===== src/rtl/multicycle_control_fsm_if.sv =====
// multicycle_control_fsm_if: instruction/status inputs and datapath control outputs of the multicycle controller
interface multicycle_control_fsm_if #(parameter int ALUOP_W = 4);
  logic [5:0] opcode;
  logic [5:0] func;
  logic zero_flag;
  logic mem_ready;
  logic regdst;
  logic regwrite;
  logic extop;
  logic alusrc;
  logic mem2reg;
  logic [ALUOP_W-1:0] aluop;
  logic memread;
  logic memwrite;
  logic irwrite;
  logic pcwrite;
  logic [1:0] pcsrc;
  logic [2:0] state;
  logic illegal;
  modport master (
    input opcode, func, zero_flag, mem_ready,
    output regdst, regwrite, extop, alusrc, mem2reg, aluop,
    output memread, memwrite, irwrite, pcwrite, pcsrc, state, illegal
  );
  modport slave (
    output opcode, func, zero_flag, mem_ready,
    input regdst, regwrite, extop, alusrc, mem2reg, aluop,
    input memread, memwrite, irwrite, pcwrite, pcsrc, state, illegal
  );
endinterface


===== src/rtl/multicycle_control_fsm.sv =====
// multicycle_control_fsm: five-state MIPS-subset controller (fetch, decode, execute, memory, writeback)
module multicycle_control_fsm #(
  parameter int ALUOP_W     = 4,
  parameter bit MEM_WAIT_EN = 1'b1,
  parameter bit BNE_EN      = 1'b1
) (
  input logic clk,
  input logic rst_n,
  multicycle_control_fsm_if.master bus
);
  typedef enum logic [2:0] {FETCH, DECODE, EXEC, MEMACC, WBACK} state_t;
  typedef enum logic [3:0] {
    I_ADD, I_SUB, I_AND, I_OR, I_SLT, I_ADDI, I_LW, I_SW, I_BEQ, I_BNE, I_J, I_ILL
  } instr_t;
  if (ALUOP_W < 4) begin : g_aluop_w_check
    $error("ALUOP_W must be at least 4");
  end
  state_t st;
  logic [5:0] op_q;
  logic [5:0] fn_q;
  logic ready;
  instr_t live;
  instr_t cur;
  function automatic instr_t dec(input logic [5:0] op, input logic [5:0] fn);
    case (op)
      6'b000000:
        case (fn)
          6'b100000: return I_ADD;
          6'b100010: return I_SUB;
          6'b100100: return I_AND;
          6'b100101: return I_OR;
          6'b101010: return I_SLT;
          default:   return I_ILL;
        endcase
      6'b001000: return I_ADDI;
      6'b100011: return I_LW;
      6'b101011: return I_SW;
      6'b000100: return I_BEQ;
      6'b000101: if (BNE_EN) return I_BNE; else return I_ILL;
      6'b000010: return I_J;
      default:   return I_ILL;
    endcase
  endfunction
  function automatic logic [3:0] alu_code(input instr_t i);
    case (i)
      I_SUB, I_BEQ, I_BNE: return 4'b0110;
      I_AND:               return 4'b0000;
      I_OR:                return 4'b0001;
      I_SLT:               return 4'b0111;
      default:             return 4'b0010;
    endcase
  endfunction
  assign ready = MEM_WAIT_EN ? bus.mem_ready : 1'b1;
  // DECODE acts on the live instruction; later states use the copy captured in DECODE
  assign live  = dec(bus.opcode, bus.func);
  assign cur   = dec(op_q, fn_q);
  always_ff @(posedge clk) begin
    if (!rst_n) begin
      st   <= FETCH;
      op_q <= '0;
      fn_q <= '0;
    end else begin
      if (st == DECODE) begin
        op_q <= bus.opcode;
        fn_q <= bus.func;
      end
      case (st)
        FETCH:   st <= ready ? DECODE : FETCH;
        DECODE:  st <= (live == I_J || live == I_ILL) ? FETCH : EXEC;
        EXEC:    st <= (cur inside {I_LW, I_SW}) ? MEMACC : (cur inside {I_BEQ, I_BNE}) ? FETCH : WBACK;
        MEMACC:  st <= !ready ? MEMACC : (cur == I_LW) ? WBACK : FETCH;
        default: st <= FETCH;
      endcase
    end
  end
  // Outputs are decoded from the state register plus same-cycle handshake inputs, forced low during reset
  always_comb begin
    bus.regdst   = 1'b0;
    bus.regwrite = 1'b0;
    bus.extop    = 1'b0;
    bus.alusrc   = 1'b0;
    bus.mem2reg  = 1'b0;
    bus.aluop    = '0;
    bus.memread  = 1'b0;
    bus.memwrite = 1'b0;
    bus.irwrite  = 1'b0;
    bus.pcwrite  = 1'b0;
    bus.pcsrc    = 2'd0;
    bus.illegal  = 1'b0;
    bus.state    = rst_n ? st : 3'd0;
    if (rst_n) begin
      case (st)
        FETCH: begin
          bus.memread = 1'b1;
          bus.irwrite = ready;
          bus.pcwrite = ready;
        end
        DECODE: begin
          bus.illegal = live == I_ILL;
          bus.pcwrite = live == I_J;
          bus.pcsrc   = live == I_J ? 2'd2 : 2'd0;
        end
        EXEC: begin
          bus.aluop   = ALUOP_W'(alu_code(cur));
          bus.alusrc  = cur inside {I_ADDI, I_LW, I_SW};
          bus.extop   = cur inside {I_ADDI, I_LW, I_SW, I_BEQ, I_BNE};
          bus.pcsrc   = (cur inside {I_BEQ, I_BNE}) ? 2'd1 : 2'd0;
          bus.pcwrite = cur == I_BEQ ? bus.zero_flag : cur == I_BNE ? ~bus.zero_flag : 1'b0;
        end
        MEMACC: begin
          bus.memread  = cur == I_LW;
          bus.memwrite = cur == I_SW;
        end
        WBACK: begin
          bus.regwrite = 1'b1;
          bus.regdst   = cur inside {I_ADD, I_SUB, I_AND, I_OR, I_SLT};
          bus.mem2reg  = cur != I_LW;
        end
        default: ;
      endcase
    end
  end
endmodule


===== src/flat_wrapper.sv =====
// flat-port wrapper written by rule: the top's interface ports become plain ports
module multicycle_control_fsm_flat 
#(
  parameter int ALUOP_W     = 4,
  parameter bit MEM_WAIT_EN = 1'b1,
  parameter bit BNE_EN      = 1'b1
)
  (clk, rst_n, bus_opcode, bus_func, bus_zero_flag, bus_mem_ready, bus_regdst, bus_regwrite, bus_extop, bus_alusrc, bus_mem2reg, bus_aluop, bus_memread, bus_memwrite, bus_irwrite, bus_pcwrite, bus_pcsrc, bus_state, bus_illegal);
  multicycle_control_fsm_if #(.ALUOP_W(ALUOP_W)) bus_i ();
  input logic clk;
  input logic rst_n;
  input wire logic [$bits(bus_i.opcode)-1:0] bus_opcode;
  input wire logic [$bits(bus_i.func)-1:0] bus_func;
  input wire logic [$bits(bus_i.zero_flag)-1:0] bus_zero_flag;
  input wire logic [$bits(bus_i.mem_ready)-1:0] bus_mem_ready;
  output wire logic [$bits(bus_i.regdst)-1:0] bus_regdst;
  output wire logic [$bits(bus_i.regwrite)-1:0] bus_regwrite;
  output wire logic [$bits(bus_i.extop)-1:0] bus_extop;
  output wire logic [$bits(bus_i.alusrc)-1:0] bus_alusrc;
  output wire logic [$bits(bus_i.mem2reg)-1:0] bus_mem2reg;
  output wire logic [$bits(bus_i.aluop)-1:0] bus_aluop;
  output wire logic [$bits(bus_i.memread)-1:0] bus_memread;
  output wire logic [$bits(bus_i.memwrite)-1:0] bus_memwrite;
  output wire logic [$bits(bus_i.irwrite)-1:0] bus_irwrite;
  output wire logic [$bits(bus_i.pcwrite)-1:0] bus_pcwrite;
  output wire logic [$bits(bus_i.pcsrc)-1:0] bus_pcsrc;
  output wire logic [$bits(bus_i.state)-1:0] bus_state;
  output wire logic [$bits(bus_i.illegal)-1:0] bus_illegal;
  assign bus_i.opcode = bus_opcode;
  assign bus_i.func = bus_func;
  assign bus_i.zero_flag = bus_zero_flag;
  assign bus_i.mem_ready = bus_mem_ready;
  assign bus_regdst = bus_i.regdst;
  assign bus_regwrite = bus_i.regwrite;
  assign bus_extop = bus_i.extop;
  assign bus_alusrc = bus_i.alusrc;
  assign bus_mem2reg = bus_i.mem2reg;
  assign bus_aluop = bus_i.aluop;
  assign bus_memread = bus_i.memread;
  assign bus_memwrite = bus_i.memwrite;
  assign bus_irwrite = bus_i.irwrite;
  assign bus_pcwrite = bus_i.pcwrite;
  assign bus_pcsrc = bus_i.pcsrc;
  assign bus_state = bus_i.state;
  assign bus_illegal = bus_i.illegal;
  multicycle_control_fsm #(.ALUOP_W(ALUOP_W), .MEM_WAIT_EN(MEM_WAIT_EN), .BNE_EN(BNE_EN)) u_core (.clk(clk), .rst_n(rst_n), .bus(bus_i));
endmodule

===== config.mk =====
export PLATFORM = ihp-sg13g2
export DESIGN_NAME = multicycle_control_fsm_flat
export DESIGN_NICKNAME = d
export VERILOG_FILES = /design/src/rtl/multicycle_control_fsm_if.sv /design/src/rtl/multicycle_control_fsm.sv /design/src/flat_wrapper.sv
export SDC_FILE = /design/constraint.sdc
export NUM_CORES = 1
export LEC_CHECK = 0
export ABC_AREA = 0
export ABC_CLOCK_PERIOD_IN_PS = 1000
export BUFFER_PORTS_ARGS = -buffer_cell sg13g2_buf_1
export CAP_MARGIN = 20
export CORE_MARGIN = 17
export CORE_UTILIZATION = 48
export DETAILED_ROUTE_END_ITERATION = 10
export PLACE_DENSITY = 0.76
export SLEW_MARGIN = 20
export SYNTH_ARGS = -nofsm -noshare
export SYNTH_HDL_FRONTEND = slang
export SYNTH_SLANG_ARGS = --single-unit

===== constraint.sdc =====
create_clock -name clk -period 1 [get_ports clk]
set_input_delay 0.1 -clock clk [delete_from_list [all_inputs] [get_ports clk]]
set_output_delay 0.1 -clock clk [all_outputs]
set_load 0.05 [all_outputs]

# ---- After elaboration in Yosys (flattened, before gate mapping)
# Index checks and enable logic that the tools add are counted.
dict set report word_totals {
  ff_bits 15
  latch_bits 0
  mem_bits_rw 0
  mem_bits_ro 0
  input_bits 16
  output_inout_bits 19
  elab_cells 94
  memories 0
}
dict set report classes {
  add_sub_neg 0
  mul 0
  div_mod_pow 0
  magnitude_cmp 0
  n_eq_ne 38
  n_shift 0
  mux 41
  n_bitwise 1
  reduce_logical 11
}
# op n
set op_table {}
lappend op_table {{$eq 6x6->1 const B} 14}
lappend op_table {{$pmux 4 s7} 2}
lappend op_table {{$pmux 4 s5} 2}
lappend op_table {{$eq 6x3->1 const B} 4}
lappend op_table {{$pmux 3 s4} 2}
lappend op_table {{$mux 1} 22}
lappend op_table {{$eq 4x3->1 const B} 4}
lappend op_table {{$eq 4x4->1 const B} 4}
lappend op_table {{$mux 3} 5}
lappend op_table {{$eq 6x2->1 const B} 2}
lappend op_table {{$eq 6x4->1 const B} 2}
lappend op_table {{$logic_not 6->1} 2}
lappend op_table {{$reduce_bool 5->1} 2}
lappend op_table {{$eq 4x2->1 const B} 2}
lappend op_table {{$mux 4} 2}
lappend op_table {{$eq 3x2->1 const B} 2}
lappend op_table {{$mux 2} 3}
lappend op_table {{$eq 4x1->1 const B} 1}
lappend op_table {{$logic_not 4->1} 1}
lappend op_table {{$ne 4x3->1 const B} 1}
lappend op_table {{$pmux 2 s2} 1}
lappend op_table {{$reduce_bool 2->1} 2}
lappend op_table {{$eq 3x1->1 const B} 1}
lappend op_table {{$eq 3x3->1 const B} 1}
lappend op_table {{7 further kinds} 7}

# ---- Depth between registers and ports, before layout
# Gate-level depths: netlist (run 1).
dict set report logic_depth {
  word_depth 8
  mapped_depth 6
  depth_no_buf 5
}

# ---- Least setup slack after synthesis (run 1)
# OpenSTA, ideal clock, no wires.
dict set report synth_path {
  path_kind {register -> output}
  from {reg u_core.op_q[0]}
  to {out bus_extop}
  arrival_time_ps 1343
  required_ps 900
  path_slack_ps -443
  stages_incl_launch_ff 6
  n_path_buf 1
  cell_sequence {dfrbpq_1 > buf_4 > nor3_1 > a22oi_1 > nor3_1 > or2_1}
}
dict set report synth_via {
  elab_chain_cells 6
  word_cells_on_any_way 16
  classes_between {eq/ne (11); mux (3); reduce/logical (2)}
}
# element line_no
set synth_lines {}
lappend synth_lines {{from (decl)} multicycle_control_fsm.sv:19} ;# logic [5:0] op_q;
lappend synth_lines {{from (signal assigned)} multicycle_control_fsm.sv:64} ;# op_q <= bus.opcode;
lappend synth_lines {{$eq 6x2->1, or another cell as far along} multicycle_control_fsm.sv:25} ;# case (op)
lappend synth_lines {{$pmux 4 s7 *} multicycle_control_fsm.sv:25}
lappend synth_lines {{$eq 4x3->1 / $eq 4x4->1 (equally long branches)} multicycle_control_fsm.sv:106} ;# bus.extop = cur inside {I_ADDI, I_LW, I_SW, I_BEQ, I_BNE};
lappend synth_lines {{$reduce_bool 5->1 *} multicycle_control_fsm.sv:106}
lappend synth_lines {{$mux 1 *} multicycle_control_fsm.sv:92} ;# case (st)
lappend synth_lines {{$mux 1 *} multicycle_control_fsm.sv:91} ;# if (rst_n) begin
lappend synth_lines {{to (decl)} flat_wrapper.sv:18} ;# output wire logic [$bits(bus_i.extop)-1:0] bus_extop;
# Every way passes the cells marked *; elsewhere a longest branch is shown, timed or not.

# ---- Worst setup path after layout (run 1)
dict set report layout_path {
  from {reg u_core.op_q[1]}
  to {out bus_aluop[2]}
}
dict set report layout_via {
  elab_chain_cells 7
  word_cells_on_any_way 18
  classes_between {eq/ne (12); mux (4); reduce/logical (2)}
}
# element line_no
set layout_lines {}
lappend layout_lines {{$eq 6x2->1, or another cell as far along} multicycle_control_fsm.sv:25}
lappend layout_lines {{$pmux 4 s7 *} multicycle_control_fsm.sv:25}
lappend layout_lines {{$eq 4x1->1 / $eq 4x4->1 (equally long branches)} multicycle_control_fsm.sv:45} ;# case (i)
lappend layout_lines {{$reduce_or 3->1} multicycle_control_fsm.sv:45}
lappend layout_lines {{$pmux 3 s4 *} multicycle_control_fsm.sv:45}
lappend layout_lines {{$mux 4 *} multicycle_control_fsm.sv:92}
lappend layout_lines {{$mux 4 *} multicycle_control_fsm.sv:91}
lappend layout_lines {{to (decl)} flat_wrapper.sv:21} ;# output wire logic [$bits(bus_i.aluop)-1:0] bus_aluop;
# Marks and branches as above.

==> results of run 1 <==
kinds of logic after synthesis:
family | synth area share (%)
AND/OR/NAND/NOR | 35.6
XOR/XNOR | 0.693
flip-flops | 35.1
AO/OA/AOI/OAI | 13.2
other | 0.693
multiplexers | 9.01
buffers and inverters | 5.72
state kept, by name (all words and copies together), names as in the netlist:
name,count
u_core.fn_q,6
u_core.op_q,6
u_core.st,3
power by group:
part | total, uW | internal (uW) | switching, uW
Clock | 250 | 102 | 148
Sequential | 862 | 844 | 17.8
Combinational | 284 | 136 | 148
Total | 1400 | 1080 | 314
what timing repair did:
action / CTS / global route
setup buffers: 7 / 6
pin swaps: 9 / 11
hold endpoints to repair: 0 / 0
gates resized for setup: 24 / 12
setup endpoints to repair: 25 / 29
area by class of cell:
cell class | instances | area [sq um] | area share (%)
clock inverter | 1 | 5.44 | 0.171
multi-input combinational | 119 | 1330 | 41.9
clock buffer | 5 | 45.4 | 1.43
timing repair buffer | 84 | 885 | 27.9
inverter | 7 | 43.5 | 1.37
tie | 16 | 116 | 3.65
sequential | 15 | 751 | 23.6
path summary, 6_finish.rpt:
check	from	to	slack, ns	depth (start not counted)
worst max-delay path	u_core.op_q[1]	bus_aluop[2]	-0.35	7
worst min-delay path	bus_func[2]	u_core.fn_q[2]	0.14	3
worst min register to register	u_core.st[0]	u_core.st[0]	0.42	2
worst max register to register	u_core.op_q[1]	u_core.st[2]	-0.08	7
stage by stage:
step | instances | power [uW] | util [%]
2_1_floorplan | 162 | 1030 | -
3_3_place_gp | 228 | 1100 | 72.8
3_5_place_dp | 228 | 1110 | 72.8
4_1_cts | 241 | 1370 | 77.7
5_1_grt | 247 | 1450 | 79.9
6_report | 247 | 1400 | 79.9
cells in the mapped netlist:
| cell | count | area share, % |
|---|---|---|
| and2_1 | 17 | 7.4 |
| dfrbpq_1 | 15 | 35 |
| nor2b_1 | 12 | 5.2 |
| a21oi_1 | 11 | 4.8 |
| nor2_1 | 11 | 3.8 |
| o21ai_1 | 10 | 4.3 |
| nand2_1 | 8 | 2.8 |
| nand2b_1 | 7 | 3.0 |
| inv_1 | 6 | 1.6 |
| mux2_1 | 6 | 5.2 |
| nor3_1 | 6 | 2.6 |
| mux2_2 | 4 | 3.8 |
| a21o_1 | 3 | 1.8 |
| a22oi_1 | 3 | 1.6 |
| nand3_1 | 3 | 1.3 |
| nor4_1 | 3 | 1.6 |
| or2_1 | 3 | 1.3 |
| and4_1 | 2 | 1.4 |
| buf_1 | 2 | 0.69 |
| buf_8 | 2 | 2.3 |
| nand4_1 | 2 | 1.0 |
| a221oi_1 | 1 | 0.69 |
| and3_1 | 1 | 0.61 |
| buf_4 | 1 | 0.69 |
| inv_4 | 1 | 0.52 |
| nand2_2 | 1 | 0.52 |
| nand3b_1 | 1 | 0.61 |
| nor3_2 | 1 | 0.78 |
| nor4_2 | 1 | 1.0 |
| or4_1 | 1 | 0.69 |
| tiehi | 1 | 0.35 |
| tielo | 1 | 0.35 |
| xor2_1 | 1 | 0.69 |
cells in the final DEF (no fill, tap or decap), types with 2 or more instances in the layout:
cell / Yosys / final
nor2_1: 11 / 7
buf_8: 2 / 15
dfrbpq_2: 0 / 9
nor4_1: 3 / 2
a22oi_1: 3 / 3
nor3_2: 1 / 5
nand2b_1: 7 / 7
nor2_2: 0 / 4
nand3_1: 3 / 3
or2_1: 3 / 3
inv_1: 6 / 7
nand4_1: 2 / 2
buf_2: 0 / 14
mux2_2: 4 / 4
nor3_1: 6 / 2
nor4_2: 1 / 2
o21ai_1: 10 / 10
a21o_1: 3 / 3
buf_4: 1 / 2
tiehi: 1 / 15
mux2_1: 6 / 6
nor2b_2: 0 / 4
a21oi_2: 0 / 6
and2_1: 17 / 17
buf_1: 2 / 58
nand2_1: 8 / 7
nor2b_1: 12 / 8
a21oi_1: 11 / 5
nand2_2: 1 / 2
dfrbpq_1: 15 / 6
critical path: cells and delay by family, from the launching register on:
kind	cells	cell delay, ns
buffers and inverters	2	0.22
AO/OA/AOI/OAI	3	0.35
AND/OR/NAND/NOR	2	0.27
flip-flops	1	0.22
metal layers:
metal	global-route usage (%)	wire, um	up-vias
Metal1	-	-	704
Metal2	22.4	2850	648
Metal3	11.0	2210	89
Metal4	1.05	580	2
Metal5	0	17	-
==> flow_summary.yaml, run 1 <==
worst_setup_path:
  cp-end-kind: "output port"
  required_ns: 0.90
  max_stage_delay_ns: 0.22
  cp_slowest_cell: "dfrbpq_2"
  worstPathMaxFanout: 6
  critPathArrivalTime_ns: 1.25
  critPathLaunchType: "flip-flop"
  crit_chain: "buf_1 -> nor3_2 -> nand3b_1 -> o21ai_1 -> a21oi_1 -> a221oi_1 -> buf_8"
  setup.worst_path.class: "reg -> out"
synth:
  synth_cells: 148
  synth_seq_cells: 15
  avgSynthCellArea_sq_um: 14.1
  synth_warnings: 1
  synth.distinct_cells: 33
  synth_area_sq_mm: 0.00209
  ys_seq_area_share_pct: 35.1
placed_design:
  hpwlAfterDp_mm: 4.06
  dpl-instance-area_sq_mm: 0.00289
  numPortBuffers: 33
  place.gp.congestion: 0.478
  dpl_worst_slack_ns: -0.0795
sta:
  finalWorstSetupSlack_ns: -0.350
  fin_skew_ns: 0.00594
  rsz0062_at_grt: "yes"
  worst_pin_slew_ns: 0.222
  slew_viol_final: 0
  slew_headroom_pct: 91.1
  hold-worst-slack_ns: 0.140
  setup_viol: 15
  fmax_ghz: 0.741
  tns_ns: -2.61
  fin_crit_ns: 1.35
  drv_fanout: 0
  fin_crit_sh_pct: 135
  hold_violations: 0
route:
  vias_per_cell: 5.84
  drt-pass1-iter-count: 4
  drc: 0
  wl_per_cell_um: 22.9
  vias: 1443
  wl_mm: 5.66
  ant_nets: 0
  drt_first_iter_violations: 136
global_routing:
  grt_pass1_vias: 1413
  grt_max_degree: 9
  grt_use_total_pct: 8.21
  antenna_found_initial: 0
  grt_pass1_wl_mm: 8.88
  overflow: 0
clock_tree:
  cts_buffer_depth: 2
  root_buffer: "buf_2"
  hold_buffers: 0
  cts_tree: "done"
  cts_max_level: 2
  clkTransAtPathRegs_ns: 0.06
  clk_latency_ns: 0.18
  cts_buffers: 5
  clock-sinks: 15
die:
  fp-row-count: 16
  chipHeight_um: 100
  num_tap_cells: 0
  die_area_sq_mm: 0.0100
  core_area_sq_mm: 0.00398
  die_w_um: 100
  io_pins: 35
  start_util_pct: 52.6
cells_and_area:
  layout-drive-gt1-share_pct: 28.3
  nFillCells: 160
  design_area_sq_mm: 0.00318
  syn2layout_area_growth_pct: 51.8
  antenna_cells: 0
  fin_nets: 264
outcome:
  status: "finished, violations left"
  violations: "negative setup slack"
run:
  cap_violations: 0
pwr:
  vdd_drop_max_mv: 5.46
  power_density_mw_per_mm2: 439
  cellLeakagePower_uw: 0.0776
worst_hold_path:
  hp-class: "in -> reg"
Note: power is estimated with default switching activity, not from simulation.
==> inputs of run 2 (changes only) <==
--- a/config.mk
+++ b/config.mk
@@ -5,14 +5,17 @@
 export SDC_FILE = /design/constraint.sdc
 export NUM_CORES = 1
 export LEC_CHECK = 0
-export ABC_AREA = 0
+export ABC_AREA = 1
 export ABC_CLOCK_PERIOD_IN_PS = 1000
 export BUFFER_PORTS_ARGS = -buffer_cell sg13g2_buf_1
 export CAP_MARGIN = 20
+export CELL_PAD_IN_SITES_DETAIL_PLACEMENT = 0
+export CELL_PAD_IN_SITES_GLOBAL_PLACEMENT = 1
+export CORE_ASPECT_RATIO = 1.2
 export CORE_MARGIN = 17
-export CORE_UTILIZATION = 48
+export CORE_UTILIZATION = 36
 export DETAILED_ROUTE_END_ITERATION = 10
-export PLACE_DENSITY = 0.76
+export PLACE_DENSITY_LB_ADDON = 0.1
 export SLEW_MARGIN = 20
 export SYNTH_ARGS = -nofsm -noshare
 export SYNTH_HDL_FRONTEND = slang
==> run 2 against run 1 <==
The run still ends with negative setup slack unresolved. Total power up 17%. Synthesized cell count up 25%. Maximum frequency up 7.1%. Final cell count up 20%. Non-clock buffer count up 10. First-iteration DRC count down 43%. Register-to-register slack better by 0.14 ns. Via count up 0.42%. Clock power up 42%. Die area up 25%.
==> flow_summary.yaml, run 2 <==
worst_setup_path:
  critPathLaunchType: "flip-flop"
  critPathArrivalTime_ns: 1.16
  startpoint: "u_core.op_q[4]"
  critical_path_buf_inv_count: 3
  max_stage_delay_ns: 0.20
  worstPathMaxFanout: 4
  cp-end-kind: "output port"
  required_ns: 0.90
  setup.worst_path.class: "reg -> out"
  crit_family: "simple AND/OR/NAND/NOR gates"
  crit_chain: "nor2_2 -> buf_1 -> nand3_1 -> nor2b_1 -> nand2_2 -> inv_1 -> nor3_2 -> nand2_2 -> a21oi_2 -> buf_8"
  cp_slowest_cell: "dfrbpq_2"
  r2r_start: "u_core.st[0]"
  path_common_cell: "nand2_2"
synth:
  yosysTopAreaCellShare_pct: 33.7
  synth.most_common_cell: "inv_1"
  synthTopCellsByArea: "dfrbpq_1 34%, a21oi_1 9.2%, nor2_1 8.7%"
  synthFlopType: "dfrbpq_1"
  synth_area_sq_mm: 0.00218
  synth.distinct_cells: 27
  synth_top_area_cell: "dfrbpq_1"
  synth_warnings: 1
  synth_cells: 185
  synth_seq_cells: 15
  ys_seq_area_share_pct: 33.7
  avgSynthCellArea_sq_um: 11.8
  synthTopCellsByCount: "30 x inv_1, 26 x nor2_1, 22 x a21oi_1"
placed_design:
  dpl-instance-area_sq_mm: 0.00315
  hpwlAfterDp_mm: 4.13
  dpl_worst_slack_ns: -0.103
  numPortBuffers: 33
  place.gp.congestion: 0.493
die:
  start_util_pct: 37.1
  io_pins: 35
  num_tap_cells: 0
  chipHeight_um: 119
  die_w_um: 105
  core_area_sq_mm: 0.00587
  fp-row-count: 22
  die_area_sq_mm: 0.0125
pwr:
  power_density_mw_per_mm2: 471
  cellLeakagePower_uw: 0.169
  vdd_drop_max_mv: 11.4
  power_uw: 1630
sta:
  rsz0062_at_grt: "yes"
  drv_fanout: 0
  fin_skew_ns: 0.00499
  slew_headroom_pct: 91.2
  fmax_ghz: 0.793
  hold_violations: 0
  tns_ns: -1.55
  worst_pin_slew_ns: 0.220
  setup_viol: 13
  fin_crit_ns: 1.26
  fin_crit_sh_pct: 126
  finalWorstSetupSlack_ns: -0.260
  slew_viol_final: 0
cells_and_area:
  final_cell_mix: "67 x buf_1, 25 x inv_1, 19 x a21oi_1, 18 x nor2_2, 16 x buf_8"
  reg.largest.list: "u_core.fn_q x6, u_core.op_q x6, u_core.st x3"
  syn2layout_area_growth_pct: 59.3
  mostFrequentLayoutCell: "buf_1"
  layout-drive-gt1-share_pct: 34.8
  fin_nets: 311
  antenna_cells: 0
  design_area_sq_mm: 0.00347
route:
  drt_first_iter_violations: 77
  vias_per_cell: 4.90
  drc: 0
  wl_mm: 5.13
  drt-pass1-iter-count: 4
  ant_nets: 0
  vias: 1449
  wl_per_cell_um: 17.3
clock_tree:
  cts_buffers: 5
  cts_buffer_depth: 2
  clock-sinks: 15
  cts_tree: "done"
  clk_latency_ns: 0.18
  cts_max_level: 2
  root_buffer: "buf_4"
  clkTransAtPathRegs_ns: 0.04
worst_hold_path:
  hp-class: "in -> reg"
  hold_path.startpoint: "bus_func[4]"
global_routing:
  antenna_found_initial: 0
  grt_pass1_wl_mm: 8.01
  grt_use_total_pct: 5.72
  grt_max_degree: 9
  grt_pass1_vias: 1439
  overflow: 0
run:
  cap_violations: 0
outcome:
  status: "finished, violations left"
  violations: "negative setup slack"
run 2: power breakdown:
part           switching, uW  internal [uW]
logic                    216            169
clock network            148            208
registers               26.0            865
run 2: worst paths after layout:
path / slack [ns] / cells past startpoint / end
hold / removal: 0.09 / 3 / u_core.fn_q[4]
setup reg to reg: 0.06 / 7 / u_core.fn_q[5]
hold reg to reg: 0.38 / 2 / u_core.op_q[0]
setup / recovery: -0.26 / 10 / bus_aluop[2]
run 2: per-layer routing:
layer	track usage [%]	wire length, um
Metal2	15.6	2950
Metal3	8.21	2060
Metal4	0	122
Metal5	0	0
run 2: logic make-up after synthesis:
family                    synth area share, %
AOI/OAI and AO/OA                        16.7
xor gates and xnor gates                0.666
buffers and inverters                    10.7
DFF                                      33.7
other                                   0.666
and+or+nand+nor                          37.5
run 2: tightest hold or removal path, delay by kind of cell:
family / cells / cell delay [ns]
buffers and inverters: 2 / 0.09
AO/OA/AOI/OAI: 1 / 0.05
run 2: area by class of cell:
| type | instances | area, sq um |
|---|---|---|
| fill | 356 | 2400 |
| multi-input combinational | 129 | 1320 |
| timing repair buffer | 94 | 973 |
| sequential | 15 | 751 |
| inverter | 34 | 214 |
| tie | 16 | 116 |
| clock buffer | 7 | 87.1 |
| clock inverter | 1 | 5.44 |
run 2: per-stage QoR:
step           cells  hold WS, ns  utilization (%)
2_1_floorplan    199        0.199                -
3_5_place_dp     273        0.283             53.7
4_1_cts          292       0.0905             58.0
5_1_grt          296       0.0980             59.2
3_3_place_gp     273        0.279             53.7
6_report         296       0.0897             59.2
run 2: repair_timing:
item,4_1_cts,5_1_grt
hold buffers,0,0
setup endpoints to repair,14,22
pin swaps,21,16
setup buffers,11,7
resized for setup,25,14
==> inputs of run 3 (changes only) <==
--- a/config.mk
+++ b/config.mk
@@ -6,14 +6,14 @@
 export NUM_CORES = 1
 export LEC_CHECK = 0
 export ABC_AREA = 1
-export ABC_CLOCK_PERIOD_IN_PS = 1000
+export ABC_CLOCK_PERIOD_IN_PS = 1500
 export BUFFER_PORTS_ARGS = -buffer_cell sg13g2_buf_1
 export CAP_MARGIN = 20
 export CELL_PAD_IN_SITES_DETAIL_PLACEMENT = 0
 export CELL_PAD_IN_SITES_GLOBAL_PLACEMENT = 1
 export CORE_ASPECT_RATIO = 1.2
 export CORE_MARGIN = 17
-export CORE_UTILIZATION = 36
+export CORE_UTILIZATION = 43
 export DETAILED_ROUTE_END_ITERATION = 10
 export PLACE_DENSITY_LB_ADDON = 0.1
 export SLEW_MARGIN = 20
==> constraint.sdc (replaced) <==
create_clock -name clk -period 1.5 [get_ports clk]
set_input_delay 0.15 -clock clk [delete_from_list [all_inputs] [get_ports clk]]
set_output_delay 0.15 -clock clk [all_outputs]
set_load 0.05 [all_outputs]
==> run 3 against run 2 <==
Critical path type unchanged. Worst hold slack better by 0.044 ns. Final area down 24%. Final cell count is 19% lower. Global-route usage rose by 0.43 points. Die area down 11%. Critical path depth up 1. Sequential share of layout area grew 6.3 points. The run now ends clean. Highest routed layer unchanged. Sequential power is 34% lower. Count of clock-buffer cells in the layout is 2 lower. Core utilization down 4.9 points.
==> flow_summary.yaml, run 3 (synthesized netlist as in run 2, its figures left out) <==
clock_tree:
  cts_max_level: 2
  cts_tree: "done"
  root_buffer: "buf_4"
  cts_buffer_depth: 2
  hold_buffers: 0
  clock-sinks: 15
  clkTransAtPathRegs_ns: 0.04
  clk_latency_ns: 0.18
  cts_buffers: 5
cells_and_area:
  mostFrequentLayoutCell: "buf_1"
  antenna_cells: 0
  reg.largest.list: "u_core.fn_q x6, u_core.op_q x6, u_core.st x3"
  syn2layout_area_growth_pct: 21.1
  final_cell_mix: "36 x buf_1, 31 x inv_1, 25 x nor2_1, 22 x a21oi_1, 16 x nand2_1"
  post-route-util_pct: 54.3
  fin_cells: 240
  fin_nets: 257
  nFillCells: 307
  layout-drive-gt1-share_pct: 15.8
global_routing:
  antenna_found_initial: 0
  grt_use_total_pct: 6.14
  grt_pass1_vias: 1317
  grt_pass1_wl_mm: 7.42
  overflow: 0
  grt_max_degree: 9
worst_setup_path:
  critPathLaunchType: "flip-flop"
  critical_path_buf_inv_count: 1
  crit_family: "simple AND/OR/NAND/NOR gates"
  required_ns: 1.35
  r2r_start: "u_core.st[0]"
  reg2reg_depth: 7
  crit_chain: "nand2_1 -> nor2_1 -> nand2_1 -> nand2_1 -> nor2_1 -> nand2_2 -> nor2b_2 -> nor2b_2 -> nand2_2 -> a21oi_2 -> buf_2"
  ff2ff_setup_slack_ns: 0.45
  max_stage_delay_ns: 0.24
  cp-end-kind: "output port"
  setup.worst_path.class: "reg -> out"
  worstPathMaxFanout: 5
  critPathArrivalTime_ns: 1.25
  path_common_cell: "nand2_1"
  cp_slowest_cell: "dfrbpq_1"
  reg2reg_to: "u_core.st[1]"
route:
  ant_nets: 0
  drc: 0
  routedLengthmetal2_mm: 2.49
  vias: 1298
  wl_metal3_mm: 2.02
  vias_per_cell: 5.41
  wl_metal4_um: 240
  wl_mm: 4.74
  drt-pass1-iter-count: 4
  drt_first_iter_violations: 68
  wl_per_cell_um: 19.8
placed_design:
  placedCellCount: 233
  place.gp.congestion: 0.531
  hpwlAfterDp_mm: 4.03
  numPortBuffers: 33
worst_hold_path:
  holdPathStages: 3
  hp-class: "in -> reg"
  holdPathEnd: "u_core.fn_q[4]"
  hold_path.startpoint: "bus_func[4]"
die:
  chipHeight_um: 112
  num_tap_cells: 0
  core_area_sq_mm: 0.00486
  die_w_um: 99.0
  io_pins: 35
  die_area_sq_mm: 0.0111
  start_util_pct: 44.8
  fp-row-count: 20
sta:
  slew_headroom_pct: 89.1
  fin_crit_ns: 1.40
  drv_fanout: 0
  fin_crit_sh_pct: 93.5
  slew_viol_final: 0
  setup_viol: 0
  fmax_ghz: 0.713
  hold_violations: 0
  worst_pin_slew_ns: 0.273
  fin_skew_ns: 0.00372
  hold-worst-slack_ns: 0.134
pwr:
  seqPwrFrac_pct: 58.8
  pwr-share-clk_pct: 21.9
  swShare_pct: 23.3
  power.net_switching_uw: 234
  vdd_drop_max_mv: 2.44
  cellLeakagePower_uw: 0.146
  power_density_mw_per_mm2: 380
  internal_power_uw: 768
  comb_power_share_pct: 19.3
outcome:
  status: "completed"
run:
  cap_violations: 0
run 3: cell types whose count changed in the layout (fill, tap and decap cells not counted), sizes merged:
cell,change
buf,-56
run 3: final cells by class:
cell class                 count  area, sq um  area share [%]
clock buffer                   5         72.6            2.75
inverter                      34          192            7.29
clock inverter                 1         5.44           0.206
timing repair buffer          40          318            12.0
sequential                    15          737            27.9
multi-input combinational    129         1200            45.4
tie                           16          116            4.40
run 3: routing by layer:
metal / GRT usage (%) / part of all wire (%) / vias up
Metal1: - / - / 693
Metal2: 16.0 / 52 / 576
Metal3: 8.99 / 43 / 29
Metal4: 0.396 / 5.1 / 0
Metal5: 0 / 0 / -
run 3: worst register-to-register path, delay by kind of cell, from the launching register on:
kind,cells,stage delay (ns)
compound gates,1,0.07
buf+inv,3,0.32
flops,1,0.22
simple gates,3,0.33
run 3: how the worst max path moves through the flow:
stage	start	end	slack, ns	cells after the start
3_3_place_gp	u_core.op_q[0]	bus_aluop[2]	0.25	11
6_report	u_core.op_q[0]	bus_aluop[2]	0.1	11
2_1_floorplan	rst_n	bus_mem2reg	0.003	5
3_5_place_dp	u_core.op_q[2]	bus_aluop[2]	0.19	9
5_1_grt	u_core.op_q[4]	bus_aluop[2]	-0.001	12
4_1_cts	u_core.op_q[2]	bus_regdst	0.02	9
run 3: through the flow:
step / total power, uW / worst slack, ns / setup TNS, ns / instance area (sq um)
finish: 1000 / 0.0969 / 0 / 2640
global route: 1050 / -0.00138 / -0.00138 / 2640
detailed placement: 779 / 0.192 / 0 / 2540
floorplan: 733 / 0.00306 / 0 / 2280
CTS: 1000 / 0.0166 / 0 / 2620
global placement: 775 / 0.249 / 0 / 2540
run 3: repair_timing:
item	in CTS	in global routing
gates resized for setup	1	3
setup endpoints to repair	1	3
cloned	0	0
setup buffers	0	1
run 3: power by group through the flow:
stage | registers (uW) | clock network [uW] | logic [uW]
after floorplan | 591 | 0 | 142
final | 589 | 220 | 193
after detailed placement | 594 | 0 | 185
after global placement | 593 | 0 | 181
after global routing | 592 | 241 | 215
after CTS | 589 | 226 | 186
